==> src/rtl/pkt_send_arbiter_pkg.sv <==
// Shared definitions for the packet send arbiter: beat tags, bus widths,
// FSM state encoding and a small tag-extraction helper.
package pkt_pkg;

  localparam int DATA_W = 134;
  localparam int META_W = 168;

  // Tag lives in the two MSBs of every beat.
  localparam logic [1:0] TAG_HEAD = 2'b01;
  localparam logic [1:0] TAG_BODY = 2'b11;
  localparam logic [1:0] TAG_TAIL = 2'b10;

  typedef enum logic [1:0] {
    IDLE = 2'd0,
    XFER = 2'd1,
    DROP = 2'd2
  } state_t;

  function automatic logic [1:0] beat_tag(input logic [DATA_W-1:0] beat);
    return beat[DATA_W-1 -: 2];
  endfunction

endpackage

==> src/rtl/pkt_send_arbiter_if.sv <==
// Bundle of the requester-side and downstream-side signals of the arbiter.
// The arbiter connects through the slave modport; the traffic source and
// sink (or a testbench) use the master modport.
interface pkt_send_arbiter_if #(
  parameter int N_PORT = 4,
  parameter int CNT_W  = 16
);
  import pkt_pkg::*;

  logic [N_PORT-1:0]        i_req_valid;
  logic [N_PORT*DATA_W-1:0] i_req_data;
  logic [N_PORT*META_W-1:0] i_req_meta;
  logic [N_PORT-1:0]        o_req_ready;
  logic                     i_alf;
  logic                     o_data_valid;
  logic [DATA_W-1:0]        o_data;
  logic                     o_meta_valid;
  logic [META_W-1:0]        o_meta;
  logic [N_PORT*CNT_W-1:0]  o_pkt_cnt;
  logic [CNT_W-1:0]         o_err_cnt;

  modport master (
    output i_req_valid, i_req_data, i_req_meta, i_alf,
    input  o_req_ready, o_data_valid, o_data, o_meta_valid, o_meta,
           o_pkt_cnt, o_err_cnt
  );

  modport slave (
    input  i_req_valid, i_req_data, i_req_meta, i_alf,
    output o_req_ready, o_data_valid, o_data, o_meta_valid, o_meta,
           o_pkt_cnt, o_err_cnt
  );

endinterface

==> src/rtl/pkt_send_arbiter_rr_pick.sv <==
// Combinational round-robin search: returns the first set bit of i_req at
// or above i_ptr, wrapping from N_PORT-1 back to 0.
module rr_pick #(
  parameter int N_PORT = 4,
  parameter int PTR_W  = 2
) (
  input  logic [N_PORT-1:0] i_req,
  input  logic [PTR_W-1:0]  i_ptr,
  output logic              o_any,
  output logic [PTR_W-1:0]  o_idx
);

  logic [PTR_W:0] w_pos;

  // Scan from the farthest offset down so the nearest hit is written last.
  always_comb begin
    // NOTE: every output gets a default first so no path leaves a latch.
    o_any = 1'b0;
    o_idx = '0;
    w_pos = '0;
    for (int i = N_PORT - 1; i >= 0; i--) begin
      w_pos = {1'b0, i_ptr} + (PTR_W + 1)'(i);
      if (w_pos >= (PTR_W + 1)'(N_PORT)) begin
        w_pos = w_pos - (PTR_W + 1)'(N_PORT);
      end
      if (i_req[w_pos[PTR_W-1:0]]) begin
        o_any = 1'b1;
        o_idx = w_pos[PTR_W-1:0];
      end
    end
  end

endmodule

==> src/rtl/pkt_send_arbiter.sv <==
// Packet-atomic round-robin arbiter. Malformed packets (front beat not a
// head) win arbitration first and are flushed; well-formed packets are only
// granted while the downstream is not almost-full, then run to their tail.
module pkt_send_arbiter
  import pkt_pkg::*;
#(
  parameter int N_PORT = 4,
  parameter int PTR_W  = $clog2(N_PORT),
  parameter int CNT_W  = 16
) (
  input logic               i_sys_clk,
  input logic               i_rst,
  pkt_send_arbiter_if.slave io_bus
);

  state_t             r_state;
  state_t             w_state_nxt;
  logic [PTR_W-1:0]   r_grant;
  logic [PTR_W-1:0]   w_grant_nxt;
  logic [PTR_W-1:0]   r_rr_ptr;
  logic [PTR_W-1:0]   w_rr_nxt;
  logic               r_sop;

  logic [DATA_W-1:0]  w_data [N_PORT];
  logic [META_W-1:0]  w_meta [N_PORT];
  logic [N_PORT-1:0]  w_bad;
  logic [N_PORT-1:0]  w_head;
  logic [N_PORT-1:0]  w_cand;
  logic [N_PORT-1:0]  w_ready;
  logic               w_any_bad;
  logic               w_pick_any;
  logic [PTR_W-1:0]   w_pick_idx;

  logic [DATA_W-1:0]  w_beat;
  logic               w_acc;
  logic               w_tail_acc;
  logic               w_fwd;
  logic               w_fwd_head;

  logic               r_data_valid;
  logic [DATA_W-1:0]  r_data;
  logic               r_meta_valid;
  logic [META_W-1:0]  r_meta;
  logic [CNT_W-1:0]   r_pkt_cnt [N_PORT];
  logic [CNT_W-1:0]   r_err_cnt;

  // Per-port unpacking and candidate classification.
  for (genvar g = 0; g < N_PORT; g++) begin : g_port
    assign w_data[g] = io_bus.i_req_data[g*DATA_W +: DATA_W];
    assign w_meta[g] = io_bus.i_req_meta[g*META_W +: META_W];
    assign w_bad[g]  = io_bus.i_req_valid[g] && (beat_tag(w_data[g]) != TAG_HEAD);
    assign w_head[g] = io_bus.i_req_valid[g] && (beat_tag(w_data[g]) == TAG_HEAD)
                       && !io_bus.i_alf;
    assign io_bus.o_pkt_cnt[g*CNT_W +: CNT_W] = r_pkt_cnt[g];
  end

  // Malformed fronts preempt heads; heads are eligible only below almost-full.
  assign w_any_bad = |w_bad;
  assign w_cand    = w_any_bad ? w_bad : w_head;

  rr_pick #(
    .N_PORT (N_PORT),
    .PTR_W  (PTR_W)
  ) u_rr_pick (
    .i_req (w_cand),
    .i_ptr (r_rr_ptr),
    .o_any (w_pick_any),
    .o_idx (w_pick_idx)
  );

  assign w_beat     = w_data[r_grant];
  assign w_acc      = (r_state != IDLE) && io_bus.i_req_valid[r_grant];
  assign w_tail_acc = w_acc && (beat_tag(w_beat) == TAG_TAIL);
  assign w_fwd      = w_acc && (r_state == XFER);
  assign w_fwd_head = w_fwd && r_sop;

  // Ready depends on state and grant only, never on the requester's valid.
  always_comb begin
    w_ready = '0;
    if (r_state != IDLE) begin
      w_ready[r_grant] = 1'b1;
    end
  end

  // Next-state, next-grant and round-robin pointer update.
  always_comb begin
    w_state_nxt = r_state;
    w_grant_nxt = r_grant;
    w_rr_nxt    = r_rr_ptr;
    case (r_state)
      IDLE: begin
        if (w_pick_any) begin
          w_grant_nxt = w_pick_idx;
          w_state_nxt = w_any_bad ? DROP : XFER;
        end
      end
      XFER, DROP: begin
        if (w_tail_acc) begin
          w_state_nxt = IDLE;
          w_rr_nxt    = (r_grant == PTR_W'(N_PORT - 1)) ? '0 : r_grant + 1'b1;
        end
      end
      default: w_state_nxt = IDLE;
    endcase
  end

  // FSM state, grant, pointer and start-of-packet flag.
  always_ff @(posedge i_sys_clk or posedge i_rst) begin
    // NOTE: sequential state uses non-blocking assignments so every register
    // samples pre-edge values regardless of statement order.
    if (i_rst) begin
      r_state  <= IDLE;
      r_grant  <= '0;
      r_rr_ptr <= '0;
      r_sop    <= 1'b0;
    end else begin
      r_state  <= w_state_nxt;
      r_grant  <= w_grant_nxt;
      r_rr_ptr <= w_rr_nxt;
      r_sop    <= (r_state == IDLE) ? w_pick_any : (r_sop && !w_acc);
    end
  end

  // Registered output beat; meta is captured only with the packet's first beat.
  always_ff @(posedge i_sys_clk or posedge i_rst) begin
    if (i_rst) begin
      r_data_valid <= 1'b0;
      r_data       <= '0;
      r_meta_valid <= 1'b0;
      r_meta       <= '0;
    end else begin
      r_data_valid <= w_fwd;
      r_meta_valid <= w_fwd_head;
      if (w_fwd) begin
        r_data <= w_beat;
      end
      if (w_fwd_head) begin
        r_meta <= w_meta[r_grant];
      end
    end
  end

  // Wrapping statistics: forwarded packets per port, dropped packets overall.
  always_ff @(posedge i_sys_clk or posedge i_rst) begin
    if (i_rst) begin
      // NOTE: the counter array is a handful of flops, so it is cleared like
      // any other register; it is not a RAM that would lose its inference.
      for (int k = 0; k < N_PORT; k++) begin
        r_pkt_cnt[k] <= '0;
      end
      r_err_cnt <= '0;
    end else if (w_tail_acc) begin
      if (r_state == XFER) begin
        r_pkt_cnt[r_grant] <= r_pkt_cnt[r_grant] + 1'b1;
      end else begin
        r_err_cnt <= r_err_cnt + 1'b1;
      end
    end
  end

  assign io_bus.o_req_ready  = w_ready;
  assign io_bus.o_data_valid = r_data_valid;
  assign io_bus.o_data       = r_data;
  assign io_bus.o_meta_valid = r_meta_valid;
  assign io_bus.o_meta       = r_meta;
  assign io_bus.o_err_cnt    = r_err_cnt;

endmodule

==> src/flat_wrapper.sv <==
// flat-port wrapper written by rule: the top's interface ports become plain ports
module pkt_send_arbiter_flat import pkt_pkg::*;
#(
  parameter int N_PORT = 4,
  parameter int PTR_W  = $clog2(N_PORT),
  parameter int CNT_W  = 16
)
  (i_sys_clk, i_rst, io_bus_i_req_valid, io_bus_i_req_data, io_bus_i_req_meta, io_bus_i_alf, io_bus_o_req_ready, io_bus_o_data_valid, io_bus_o_data, io_bus_o_meta_valid, io_bus_o_meta, io_bus_o_pkt_cnt, io_bus_o_err_cnt);
  pkt_send_arbiter_if #(.N_PORT(N_PORT), .CNT_W(CNT_W)) io_bus_i ();
  input logic i_sys_clk;
  input logic i_rst;
  input wire logic [$bits(io_bus_i.i_req_valid)-1:0] io_bus_i_req_valid;
  input wire logic [$bits(io_bus_i.i_req_data)-1:0] io_bus_i_req_data;
  input wire logic [$bits(io_bus_i.i_req_meta)-1:0] io_bus_i_req_meta;
  input wire logic [$bits(io_bus_i.i_alf)-1:0] io_bus_i_alf;
  output wire logic [$bits(io_bus_i.o_req_ready)-1:0] io_bus_o_req_ready;
  output wire logic [$bits(io_bus_i.o_data_valid)-1:0] io_bus_o_data_valid;
  output wire logic [$bits(io_bus_i.o_data)-1:0] io_bus_o_data;
  output wire logic [$bits(io_bus_i.o_meta_valid)-1:0] io_bus_o_meta_valid;
  output wire logic [$bits(io_bus_i.o_meta)-1:0] io_bus_o_meta;
  output wire logic [$bits(io_bus_i.o_pkt_cnt)-1:0] io_bus_o_pkt_cnt;
  output wire logic [$bits(io_bus_i.o_err_cnt)-1:0] io_bus_o_err_cnt;
  assign io_bus_i.i_req_valid = io_bus_i_req_valid;
  assign io_bus_i.i_req_data = io_bus_i_req_data;
  assign io_bus_i.i_req_meta = io_bus_i_req_meta;
  assign io_bus_i.i_alf = io_bus_i_alf;
  assign io_bus_o_req_ready = io_bus_i.o_req_ready;
  assign io_bus_o_data_valid = io_bus_i.o_data_valid;
  assign io_bus_o_data = io_bus_i.o_data;
  assign io_bus_o_meta_valid = io_bus_i.o_meta_valid;
  assign io_bus_o_meta = io_bus_i.o_meta;
  assign io_bus_o_pkt_cnt = io_bus_i.o_pkt_cnt;
  assign io_bus_o_err_cnt = io_bus_i.o_err_cnt;
  pkt_send_arbiter #(.N_PORT(N_PORT), .PTR_W(PTR_W), .CNT_W(CNT_W)) u_core (.i_sys_clk(i_sys_clk), .i_rst(i_rst), .io_bus(io_bus_i));
endmodule
==> config.mk <==
export PLATFORM = ihp-sg13g2
export DESIGN_NAME = pkt_send_arbiter_flat
export DESIGN_NICKNAME = d
export VERILOG_FILES = /design/src/rtl/pkt_send_arbiter_pkg.sv /design/src/rtl/pkt_send_arbiter_if.sv /design/src/rtl/pkt_send_arbiter_rr_pick.sv /design/src/rtl/pkt_send_arbiter.sv /design/src/flat_wrapper.sv
export SDC_FILE = /design/constraint.sdc
export NUM_CORES = 1
export LEC_CHECK = 0
export BUFFER_PORTS_ARGS = -buffer_cell sg13g2_buf_4
export CAP_MARGIN = 10
export CORE_AREA = 18 18 526 529
export DETAILED_ROUTE_END_ITERATION = 8
export DIE_AREA = 0 0 544 547
export PLACE_DENSITY = 0.48
export SYNTH_ARGS = -nofsm -noshare
export SYNTH_HDL_FRONTEND = slang
export SYNTH_SLANG_ARGS = --single-unit
==> constraint.sdc <==
create_clock -name i_sys_clk -period 7.8 [get_ports i_sys_clk]
set_input_delay 1.17 -clock i_sys_clk [delete_from_list [all_inputs] [get_ports i_sys_clk]]
set_output_delay 1.17 -clock i_sys_clk [all_outputs]
set_load 0.02 [all_outputs]
==> results of run 1 <==
[flip-flops by register name, summed over array words and instances (netlist names)]
register / cells
u_core.io_bus.o_meta_valid: 1
u_core.r_rr_ptr: 2
u_core.io_bus.o_meta: 168
u_core.io_bus.o_err_cnt: 16
u_core.r_grant: 2
u_core.io_bus.o_pkt_cnt: 64
u_core.r_state: 2
u_core.io_bus.o_data_valid: 1
u_core.io_bus.o_data: 134
u_core.r_sop: 1
[how the worst min path moves through the flow]
stage / slack, ps / from / endpoint
after floorplan: 270 / u_core.r_sop / u_core.r_sop
after global placement: 280 / u_core.io_bus.o_err_cnt[15] / u_core.io_bus.o_err_cnt[15]
after detailed placement: 280 / u_core.io_bus.o_err_cnt[15] / u_core.io_bus.o_err_cnt[15]
after CTS: 290 / u_core.io_bus.o_err_cnt[15] / u_core.io_bus.o_err_cnt[15]
after global routing: 310 / u_core.io_bus.o_err_cnt[12] / u_core.io_bus.o_err_cnt[12]
final: 280 / u_core.io_bus.o_err_cnt[15] / u_core.io_bus.o_err_cnt[15]
[logic make-up after synthesis]
family          synth area share
buf+inv                   0.0341
simple gates              0.0311
flops                      0.469
compound gates            0.0213
mux                        0.433
xor+xnor                  0.0114
[per-layer routing]
layer,vias to the layer above,global-route usage,share of wire
Metal5,-,0,0.00051
Metal4,10,0.00387,0.024
Metal3,442,0.199,0.51
Metal2,10600,0.233,0.46
Metal1,9874,-,-
[synth_stat cells (all sizes together)]
cell type / count
nand3b: 5
and3: 3
a21oi: 25
and4: 2
o21ai: 57
mux2: 303
and2: 9
dfrbpq: 391
mux4: 319
buf: 148
nor4: 2
a221oi: 3
a21o: 3
nand4: 6
nor2b: 5
nand3: 9
or2: 2
a22oi: 4
nor3: 5
inv: 9
nand2: 71
nor2: 24
xnor2: 20
nand2b: 8
xor2: 12
[metrics by stage]
| step | area (µm²) | power [µW] |
|---|---|---|
| floorplan | 40800 | 6160 |
| global placement | 64400 | 7990 |
| detailed placement | 64400 | 7960 |
| CTS | 67400 | 9870 |
| global route | 67400 | 10200 |
| finish | 67400 | 9840 |
[cell type report]
cell class,count,share of cell area
inverters,9,0.000754
flip-flops and latches,391,0.284
clock buffers,65,0.0437
multi-input cells,897,0.301
repair buffers,1840,0.371
clock inverters,1,0.0000808
[power by group through the flow]
stage                     Sequential [µW]  Clock (µW)  Combinational (µW)
after detailed placement             3690           0                4270
after global routing                 3720        1990                4450
after CTS                            3680        1910                4280
after floorplan                      3850           0                2300
after global placement               3700           0                4290
final                                3680        1910                4250
==> results.sh, run 1 <==
export IMPL_taps=0
export IMPL_hold_worst_slack_ps=283
export IMPL_fmax_ghz=0.263
export IMPL_port_buffers=1602
export IMPL_ys_types=31
export IMPL_hp_class="reg -> reg"
export IMPL_leakagePower_uw=12.5
export IMPL_first_pass_iters=5
export IMPL_crit_end="u_core.io_bus.o_meta[130]"
export IMPL_grt_pass1_vias=23400
export IMPL_path_clk_slew_ps=30
export IMPL_crit_type="reg -> reg"
export IMPL_die_area_um2=298000
export IMPL_max_stage_delay_ps=370
export IMPL_clk_path_buf_depth=3
export IMPL_antenna_found_initial=5
export IMPL_grt_pass1_wl_mm=316
export IMPL_cp_required_ps=8000
export IMPL_cts_tree="done"
export IMPL_pwr_share_clk=0.194
export IMPL_vias=21000
export IMPL_postCtsSetupBuffers=0
export IMPL_hold_depth=1
export IMPL_cts_sinks=391
export IMPL_wl_mm=259
export IMPL_htree_levels=3
export IMPL_wl_metal3_mm=133
export IMPL_arrival_ps=4000
export IMPL_route_detailed_drc=0
export IMPL_fillers=17000
export IMPL_ys_ff_latch=391
export IMPL_dp_hpwl_mm=237
export IMPL_area_growth_pct=65.2
export IMPL_cts_resized=0
export IMPL_seq_power_share=0.373
export IMPL_setup_viol=0
export IMPL_multi_input_area_um2=20300
export IMPL_crit_family="buffers and inverters"
export IMPL_drt_initial_drc_count=1417
export IMPL_fin_cells=3203
export IMPL_synth_top_area_share=0.469
export IMPL_final_cell_mix="1602 x buf_4, 391 x dfrbpq_1, 319 x mux4_1"
export IMPL_path_common_cell="buf_1"
export IMPL_drv_fanout=0
export IMPL_ys_top_cells_by_area="dfrbpq_1 47%, mux4_1 30%, mux2_1 13%"
export IMPL_max_cap_violations=0
export IMPL_overflow=0
export IMPL_die_w_um=544
export IMPL_hold_viol=0
export IMPL_core_um2=257000
export IMPL_wire_per_inst_um=80.8
export IMPL_seq_area_um2=19200
export IMPL_r2r_start="u_core.r_grant[1]"
export IMPL_seq_area_frac_synth=0.469
export IMPL_synth_cells=1445
export IMPL_syn_avg_cell_area_um2=28.2
export IMPL_slowest_stage="buf_1"
export IMPL_worst_r2r_cell_count=11
export IMPL_syn_nets=2660
export IMPL_end_kind="flop"
export IMPL_fin_crit_sh=0.487
export IMPL_ys_warn_count=1
export IMPL_num_antenna_cells=0
export IMPL_fin_skew_ps=9.23
export IMPL_wl_metal2_mm=120
export IMPL_gp_congestion=0.687
export IMPL_cts_root_buf="buf_16"
export IMPL_power_internal_uw=7060
export IMPL_run_status="finished clean"
export IMPL_final_util=0.262
export IMPL_power_switching_uw=2770
export IMPL_cp_depth=11
export IMPL_cts_hold_fix_buffers=0
export IMPL_cp_cell_sequence="buf_1 -> buf_1 -> buf_1 -> buf_1 -> buf_1 -> buf_1 -> buf_1 -> buf_1 -> buf_1 -> mux4_1 -> mux2_1"
export IMPL_floorplan_initialDensity=0.159
export IMPL_power_density_nw_per_um2=146
export IMPL_start_kind="flop"
export IMPL_gr_usage_all_layers=0.108
export IMPL_netlist_area_um2=40800
export IMPL_cts_buffers=58
export IMPL_fin_nets=4412
export IMPL_yosys_area_top_type="dfrbpq_1"
export IMPL_setup_tns_final_ps=0
export IMPL_ios=1603
export IMPL_drv_slew=0
export IMPL_critPathBufInv=9
export IMPL_p_sw_frac=0.282
export IMPL_final_layout_size_suffix_gt1_frac=0.521
export IMPL_ir_drop_v=0.00678
export IMPL_cp_max_fo=8
export IMPL_r2r_end="u_core.io_bus.o_meta[130]"
export IMPL_pwr_share_comb=0.432
export IMPL_layout_setup_ws_ps=4000
export IMPL_dr_wl_metal4_mm=6.10
export IMPL_regToRegSetupSlack_ps=4000
export IMPL_via_per_inst=6.54
export IMPL_finalCriticalPeriod_ps=3800
export IMPL_insertion_delay_ps=320
export IMPL_final_common_cell="buf_4"
export IMPL_grt_max_degree=9
export IMPL_crit_start="u_core.r_grant[1]"
export IMPL_rsz0062_at_grt="no"
export IMPL_placementRows=134
export IMPL_fp_dieH_um=547
export IMPL_place_ws_ps=3790
export IMPL_dp_cells=3137
export IMPL_ant_nets=0
export IMPL_tightest_slew_ps=675
export IMPL_relSlewSlack=0.731
No activity file was read; power rests on OpenSTA's default activity.
==> run 2, diff against run 1 <==
--- a/config.mk
+++ b/config.mk
@@ -5,12 +5,13 @@
 export SDC_FILE = /design/constraint.sdc
 export NUM_CORES = 1
 export LEC_CHECK = 0
+export ABC_AREA = 1
 export BUFFER_PORTS_ARGS = -buffer_cell sg13g2_buf_4
 export CAP_MARGIN = 10
-export CORE_AREA = 18 18 526 529
+export CORE_AREA = 18 18 531 534
 export DETAILED_ROUTE_END_ITERATION = 8
-export DIE_AREA = 0 0 544 547
-export PLACE_DENSITY = 0.48
+export DIE_AREA = 0 0 549 552
+export PLACE_DENSITY = 0.46
 export SYNTH_ARGS = -nofsm -noshare
 export SYNTH_HDL_FRONTEND = slang
 export SYNTH_SLANG_ARGS = --single-unit
==> constraint.sdc (replaced) <==
create_clock -name i_sys_clk -period 3.4 [get_ports i_sys_clk]
set_input_delay 0.51 -clock i_sys_clk [delete_from_list [all_inputs] [get_ports i_sys_clk]]
set_output_delay 0.51 -clock i_sys_clk [all_outputs]
set_load 0.02 [all_outputs]
==> run 2 against run 1 <==
Net effect: first-iteration DRC count grew 37%; die area grew 1.8%; sequential cell count is the same; critical path type unchanged; highest routed layer unchanged.
==> results.sh, run 2 <==
export IMPL_run_status="finished clean"
export IMPL_hp_class="reg -> reg"
export IMPL_netlist_area_um2=38400
export IMPL_setup_viol=0
export IMPL_cp_required_ps=3600
export IMPL_largest_reg_flops=168
export IMPL_final_common_cell="buf_4"
export IMPL_final_layout_size_suffix_gt1_frac=0.408
export IMPL_taps=0
export IMPL_cts_buffers=59
export IMPL_max_cap_violations=0
export IMPL_ys_top_cells_by_area="dfrbpq_1 50%, a22oi_1 17%, a21oi_1 8.4%"
export IMPL_syn_avg_cell_area_um2=16.1
export IMPL_vias=27400
export IMPL_cp_cell_sequence="buf_1 -> nand2_2 -> buf_1 -> inv_2 -> buf_2 -> buf_4 -> buf_1 -> buf_1 -> buf_1 -> buf_1 -> buf_1 -> a22oi_1 -> a21oi_1 -> a21o_1"
export IMPL_route_detailed_drc=0
export IMPL_start_kind="flop"
export IMPL_cp_max_fo=8
export IMPL_crit_type="reg -> reg"
export IMPL_end_kind="flop"
export IMPL_crit_end="u_core.io_bus.o_data[40]"
export IMPL_floorplan_initialDensity=0.146
export IMPL_cts_root_buf="buf_16"
export IMPL_final_util=0.250
export IMPL_dr_wl_metal4_mm=8.21
export IMPL_die_w_um=549
export IMPL_ir_drop_v=0.00978
export IMPL_wl_metal3_mm=135
export IMPL_regToRegSetupSlack_ps=660
export IMPL_synth_cells=2389
export IMPL_synthSimpleGateAreaFrac=0.116
export IMPL_cts_resized=0
export IMPL_synth_comb_area_leader="compound AO/OA/AOI/OAI gates"
export IMPL_wire_per_inst_um=61.3
export IMPL_synth_top_area_share=0.499
export IMPL_setup_tns_final_ps=0
export IMPL_fmax_ghz=0.366
export IMPL_syn_nets=3604
export IMPL_relSlewSlack=0.813
export IMPL_wl_metal2_mm=116
export IMPL_yosys_area_top_type="dfrbpq_1"
export IMPL_wl_mm=260
export IMPL_rsz0062_at_grt="no"
export IMPL_r2r_start="u_core.r_grant[1]"
export IMPL_fin_skew_ps=19.3
export IMPL_final_cell_mix="1604 x buf_4, 618 x a22oi_1, 391 x dfrbpq_1"
export IMPL_path_common_cell="buf_1"
export IMPL_placementRows=136
export IMPL_port_buffers=1602
export IMPL_clk_path_buf_depth=3
export IMPL_gp_congestion=0.698
export IMPL_antenna_found_initial=10
export IMPL_seq_area_frac_synth=0.499
export IMPL_area_growth_pct=71.4
export IMPL_drv_slew=0
export IMPL_htree_levels=3
export IMPL_p_total_uw=21900
export IMPL_layout_setup_ws_ps=664
export IMPL_tightest_slew_ps=469
export IMPL_ios=1603
export IMPL_overflow=0
export IMPL_power_density_nw_per_um2=333
export IMPL_gr_usage_all_layers=0.106
export IMPL_drt_initial_drc_count=1940
export IMPL_insertion_delay_ps=330
export IMPL_worst_r2r_cell_count=14
export IMPL_dp_hpwl_mm=234
export IMPL_hold_viol=0
export IMPL_grt_pass1_vias=29100
export IMPL_crit_start="u_core.r_grant[1]"
export IMPL_via_per_inst=6.47
export IMPL_grt_pass1_wl_mm=329
export IMPL_drv_fanout=0
export IMPL_fin_crit_sh=0.805
export IMPL_synth_top_cells_by_count="618 x a22oi_1, 391 x dfrbpq_1, 354 x a21oi_1"
export IMPL_arrival_ps=2930
export IMPL_ys_types=33
export IMPL_fin_nets=5440
export IMPL_ys_flop_type="dfrbpq_1"
export IMPL_fp_dieH_um=552
export IMPL_r2r_end="u_core.io_bus.o_data[40]"
export IMPL_synth_xor_area_frac=0.00946
export IMPL_die_area_um2=303000
export IMPL_first_pass_iters=5
export IMPL_max_stage_delay_ps=290
export IMPL_cts_hold_fix_buffers=0
export IMPL_postCtsSetupBuffers=0
export IMPL_ys_warn_count=1
export IMPL_path_clk_slew_ps=30
export IMPL_finalCriticalPeriod_ps=2740
export IMPL_core_um2=264000
export IMPL_ant_nets=0
export IMPL_ys_ff_latch=391
export IMPL_synth_compound_area_frac=0.311
export IMPL_cts_sinks=391
export IMPL_slowest_stage="buf_2"
export IMPL_synth_mux_area_frac=0.00709
export IMPL_cts_tree="done"
export IMPL_leakagePower_uw=12.9
export IMPL_synth_most_common_cell="a22oi_1"
export IMPL_place_ws_ps=595
export IMPL_grt_max_degree=9
run 2: cell types whose count changed after synthesis, moves of 130 or more:
cell | before | now
a21oi_1 | 25 | 354
and2_1 | 9 | 173
mux2_1 | 303 | 15
mux4_1 | 319 | 0
a21o_1 | 3 | 133
a22oi_1 | 4 | 618
nor2_1 | 24 | 238
run 2: routing by layer:
metal / GRT usage / up-vias / part of all wire
Metal5: 0 / - / 0.00051
Metal4: 0.00312 / 16 / 0.032
Metal3: 0.197 / 811 / 0.52
Metal2: 0.227 / 13700 / 0.45
Metal1: - / 12900 / -
run 2: report_power, final:
group	internal, µW	total (µW)	switching, µW
registers	8010	8690	688
clock network	2820	4410	1580
logic	3580	8830	5250
total	14400	21900	7520
run 2: through the flow:
step | instances | area, µm² | hold slack (ps)
2_1_floorplan | 2389 | 38400 | 274
3_3_place_gp | 4164 | 62800 | 277
3_5_place_dp | 4164 | 62800 | 278
4_1_cts | 4232 | 65800 | 287
5_1_grt | 4233 | 65800 | 313
6_report | 4233 | 65800 | 282
run 2: worst min-delay path by stage:
stage | start | end | slack, ps | depth (start not counted)
global placement | u_core.io_bus.o_err_cnt[15] | u_core.io_bus.o_err_cnt[15] | 280 | 1
finish | u_core.io_bus.o_err_cnt[15] | u_core.io_bus.o_err_cnt[15] | 280 | 1
CTS | u_core.io_bus.o_err_cnt[15] | u_core.io_bus.o_err_cnt[15] | 290 | 1
detailed placement | u_core.io_bus.o_err_cnt[15] | u_core.io_bus.o_err_cnt[15] | 280 | 1
global route | u_core.io_bus.o_err_cnt[10] | u_core.io_bus.o_err_cnt[10] | 310 | 1
floorplan | u_core.r_sop | u_core.r_sop | 270 | 2
run 2: logic make-up after synthesis:
family	after synthesis
AOI/OAI and AO/OA	1136
xor gates and xnor gates	25
buffers and inverters	287
DFF	391
muxes	15
and+or+nand+nor	535
run 2: final cells by class:
type,count,area (µm²)
fill,18200,198000
multi-input combinational,1711,17000
sequential,391,19200
clock inverter,2,12.7
antenna,1,5.44
inverter,54,334
clock buffer,66,2990
timing repair buffer,2008,26300
run 2: worst max-delay path: cells and delay by family, from the launching register on:
family                 cells  cell delay [ps]
buffers and inverters     10             1950
AOI/OAI and AO/OA          3              280
and+or+nand+nor            1              220
DFF                        1              180
==> run 3, diff against run 2 <==
==> constraint.sdc (replaced) <==
create_clock -name i_sys_clk -period 2.3 [get_ports i_sys_clk]
set_input_delay 0.345 -clock i_sys_clk [delete_from_list [all_inputs] [get_ports i_sys_clk]]
set_output_delay 0.345 -clock i_sys_clk [all_outputs]
set_load 0.02 [all_outputs]
==> run 3 against run 2 <==
Net effect: wire length is 0.63% lower; clock-buffer cell count is 1 lower; combinational power is 48% higher; hold slack better by 14 ps; clock power is 46% higher; core utilization is 0.18 points higher; die area stayed put; critical path depth is 2 lower; register-to-register slack worse by 520 ps; critical endpoint is now u_core.io_bus.o_pkt_cnt[29]; largest power group unchanged; highest routed layer unchanged.
==> results.sh, run 3 (synthesis results as in run 2) <==
export IMPL_grt_pass1_vias=28900
export IMPL_htree_levels=3
export IMPL_cts_tree="done"
export IMPL_grt_max_degree=9
export IMPL_cp_cell_sequence="nor2_2 -> buf_1 -> buf_2 -> buf_1 -> buf_1 -> a221oi_1 -> inv_1 -> nand4_1 -> nor3_2 -> nand3_1 -> nand2b_1 -> a21oi_1"
export IMPL_die_w_um=549
export IMPL_crit_type="reg -> reg"
export IMPL_tightest_slew_ps=495
export IMPL_core_um2=264000
export IMPL_cts_sinks=391
export IMPL_cp_required_ps=2480
export IMPL_fillers=18100
export IMPL_finalCriticalPeriod_ps=2160
export IMPL_rsz0062_at_grt="no"
export IMPL_hold_viol=0
export IMPL_final_layout_size_suffix_gt1_frac=0.410
export IMPL_fmax_ghz=0.463
export IMPL_hold_worst_slack_ps=296
export IMPL_area_growth_pct=72.6
export IMPL_ant_nets=0
export IMPL_arrival_ps=2340
export IMPL_max_cap_violations=0
export IMPL_ios=1603
export IMPL_start_kind="flop"
export IMPL_gr_usage_all_layers=0.106
export IMPL_vias=27300
export IMPL_relSlewSlack=0.802
export IMPL_floorplan_initialDensity=0.146
export IMPL_fp_dieH_um=552
export IMPL_power_density_nw_per_um2=488
export IMPL_fin_skew_ps=11.9
export IMPL_path_clk_slew_ps=30
export IMPL_end_kind="flop"
export IMPL_cp_max_fo=7
export IMPL_final_util=0.251
export IMPL_final_common_cell="buf_4"
export IMPL_wl_mm=258
export IMPL_insertion_delay_ps=320
export IMPL_taps=0
export IMPL_ir_drop_v=0.0135
export IMPL_run_status="finished clean"
export IMPL_setup_viol=0
export IMPL_critPathBufInv=5
export IMPL_route_detailed_drc=0
export IMPL_p_total_uw=32300
export IMPL_grt_pass1_wl_mm=327
export IMPL_die_area_um2=303000
export IMPL_wire_per_inst_um=60.3
export IMPL_first_pass_iters=5
export IMPL_cts_buffers=58
export IMPL_largest_reg_flops=168
export IMPL_overflow=0
export IMPL_clk_path_buf_depth=3
export IMPL_max_stage_delay_ps=240
export IMPL_drv_slew=0
export IMPL_path_common_cell="buf_1"
export IMPL_dp_hpwl_mm=233
export IMPL_gp_congestion=0.697
export IMPL_port_buffers=1602
export IMPL_cts_root_buf="buf_16"
export IMPL_drv_fanout=0
export IMPL_final_cell_mix="1611 x buf_4, 618 x a22oi_1, 402 x buf_1"
export IMPL_slowest_stage="dfrbpq_1"
export IMPL_fin_nets=5484
export IMPL_drt_initial_drc_count=1930
export IMPL_fin_crit_sh=0.939
export IMPL_antenna_found_initial=8
export IMPL_leakagePower_uw=12.9
export IMPL_cts_hold_fix_buffers=0
export IMPL_via_per_inst=6.38
export IMPL_placementRows=136
export IMPL_crit_family="simple AND/OR/NAND/NOR gates"
export IMPL_hp_class="reg -> reg"
run 3: cell count changes in the layout (fill, tap and decap cells not counted), sizes merged:
cell	delta
buf	+44
inv	-1
antennanp	+1
run 3: stage by stage:
| stage | std cells | instance area, µm² | setup TNS [ps] | worst slack (ps) |
|---|---|---|---|---|
| global route | 4275 | 66200 | 0 | 16.3 |
| floorplan | 2389 | 38400 | 0 | 57.5 |
| CTS | 4271 | 66200 | 0 | 28.5 |
| finish | 4277 | 66300 | 0 | 141 |
| global placement | 4204 | 63200 | 0 | 28.4 |
| detailed placement | 4205 | 63200 | -2760 | -179 |
run 3: worst paths after layout:
kind / from / endpoint / slack (ps) / depth (start not counted)
worst max register to register: u_core.r_grant[0] / u_core.io_bus.o_pkt_cnt[29] / 140 / 12
worst min register to register: u_core.r_sop / u_core.r_sop / 300 / 2
max in group asynchronous: i_rst / u_core.io_bus.o_data[70] / 1130 / 6
worst max-delay path: u_core.r_grant[0] / u_core.io_bus.o_pkt_cnt[29] / 140 / 12
min in group asynchronous: i_rst / u_core.io_bus.o_pkt_cnt[14] / 450 / 3
worst min-delay path: u_core.r_sop / u_core.r_sop / 300 / 2
run 3: area by class of cell:
type	instances	area, µm²	share of cell area
clock inverters	1	5.44	0.0000822
flip-flops and latches	391	19200	0.289
inverters	54	337	0.00509
multi-input cells	1711	17000	0.257
clock buffers	65	2950	0.0445
repair buffers	2053	26800	0.404
diodes	2	10.9	0.000164
run 3: routing by layer:
layer | track usage | up-vias | wire (µm) | part of all wire
Metal3 | 0.195 | 837 | 133000 | 0.52
Metal5 | 0.000863 | - | 779 | 0.0030
Metal2 | 0.225 | 13500 | 115000 | 0.45
Metal1 | - | 12900 | - | -
Metal4 | 0.00357 | 30 | 8860 | 0.034
run 3: power by group:
| group | switching, µW | internal (µW) |
|---|---|---|
| Combinational | 7680 | 5390 |
| Sequential | 995 | 11800 |
| Clock | 2310 | 4100 |
| Total | 11000 | 21300 |
run 3: worst min-delay path, cell delays in order, from the launching register on:
cell	delay (ps)
dfrbpq_1	170
nand3_1	50
nand2_1	40
run 3: repair_timing:
item	4_1_cts	5_1_grt
resized for setup	2	4
pin swaps	0	2
endpoints found under the setup margin	13	34
setup buffers	0	4
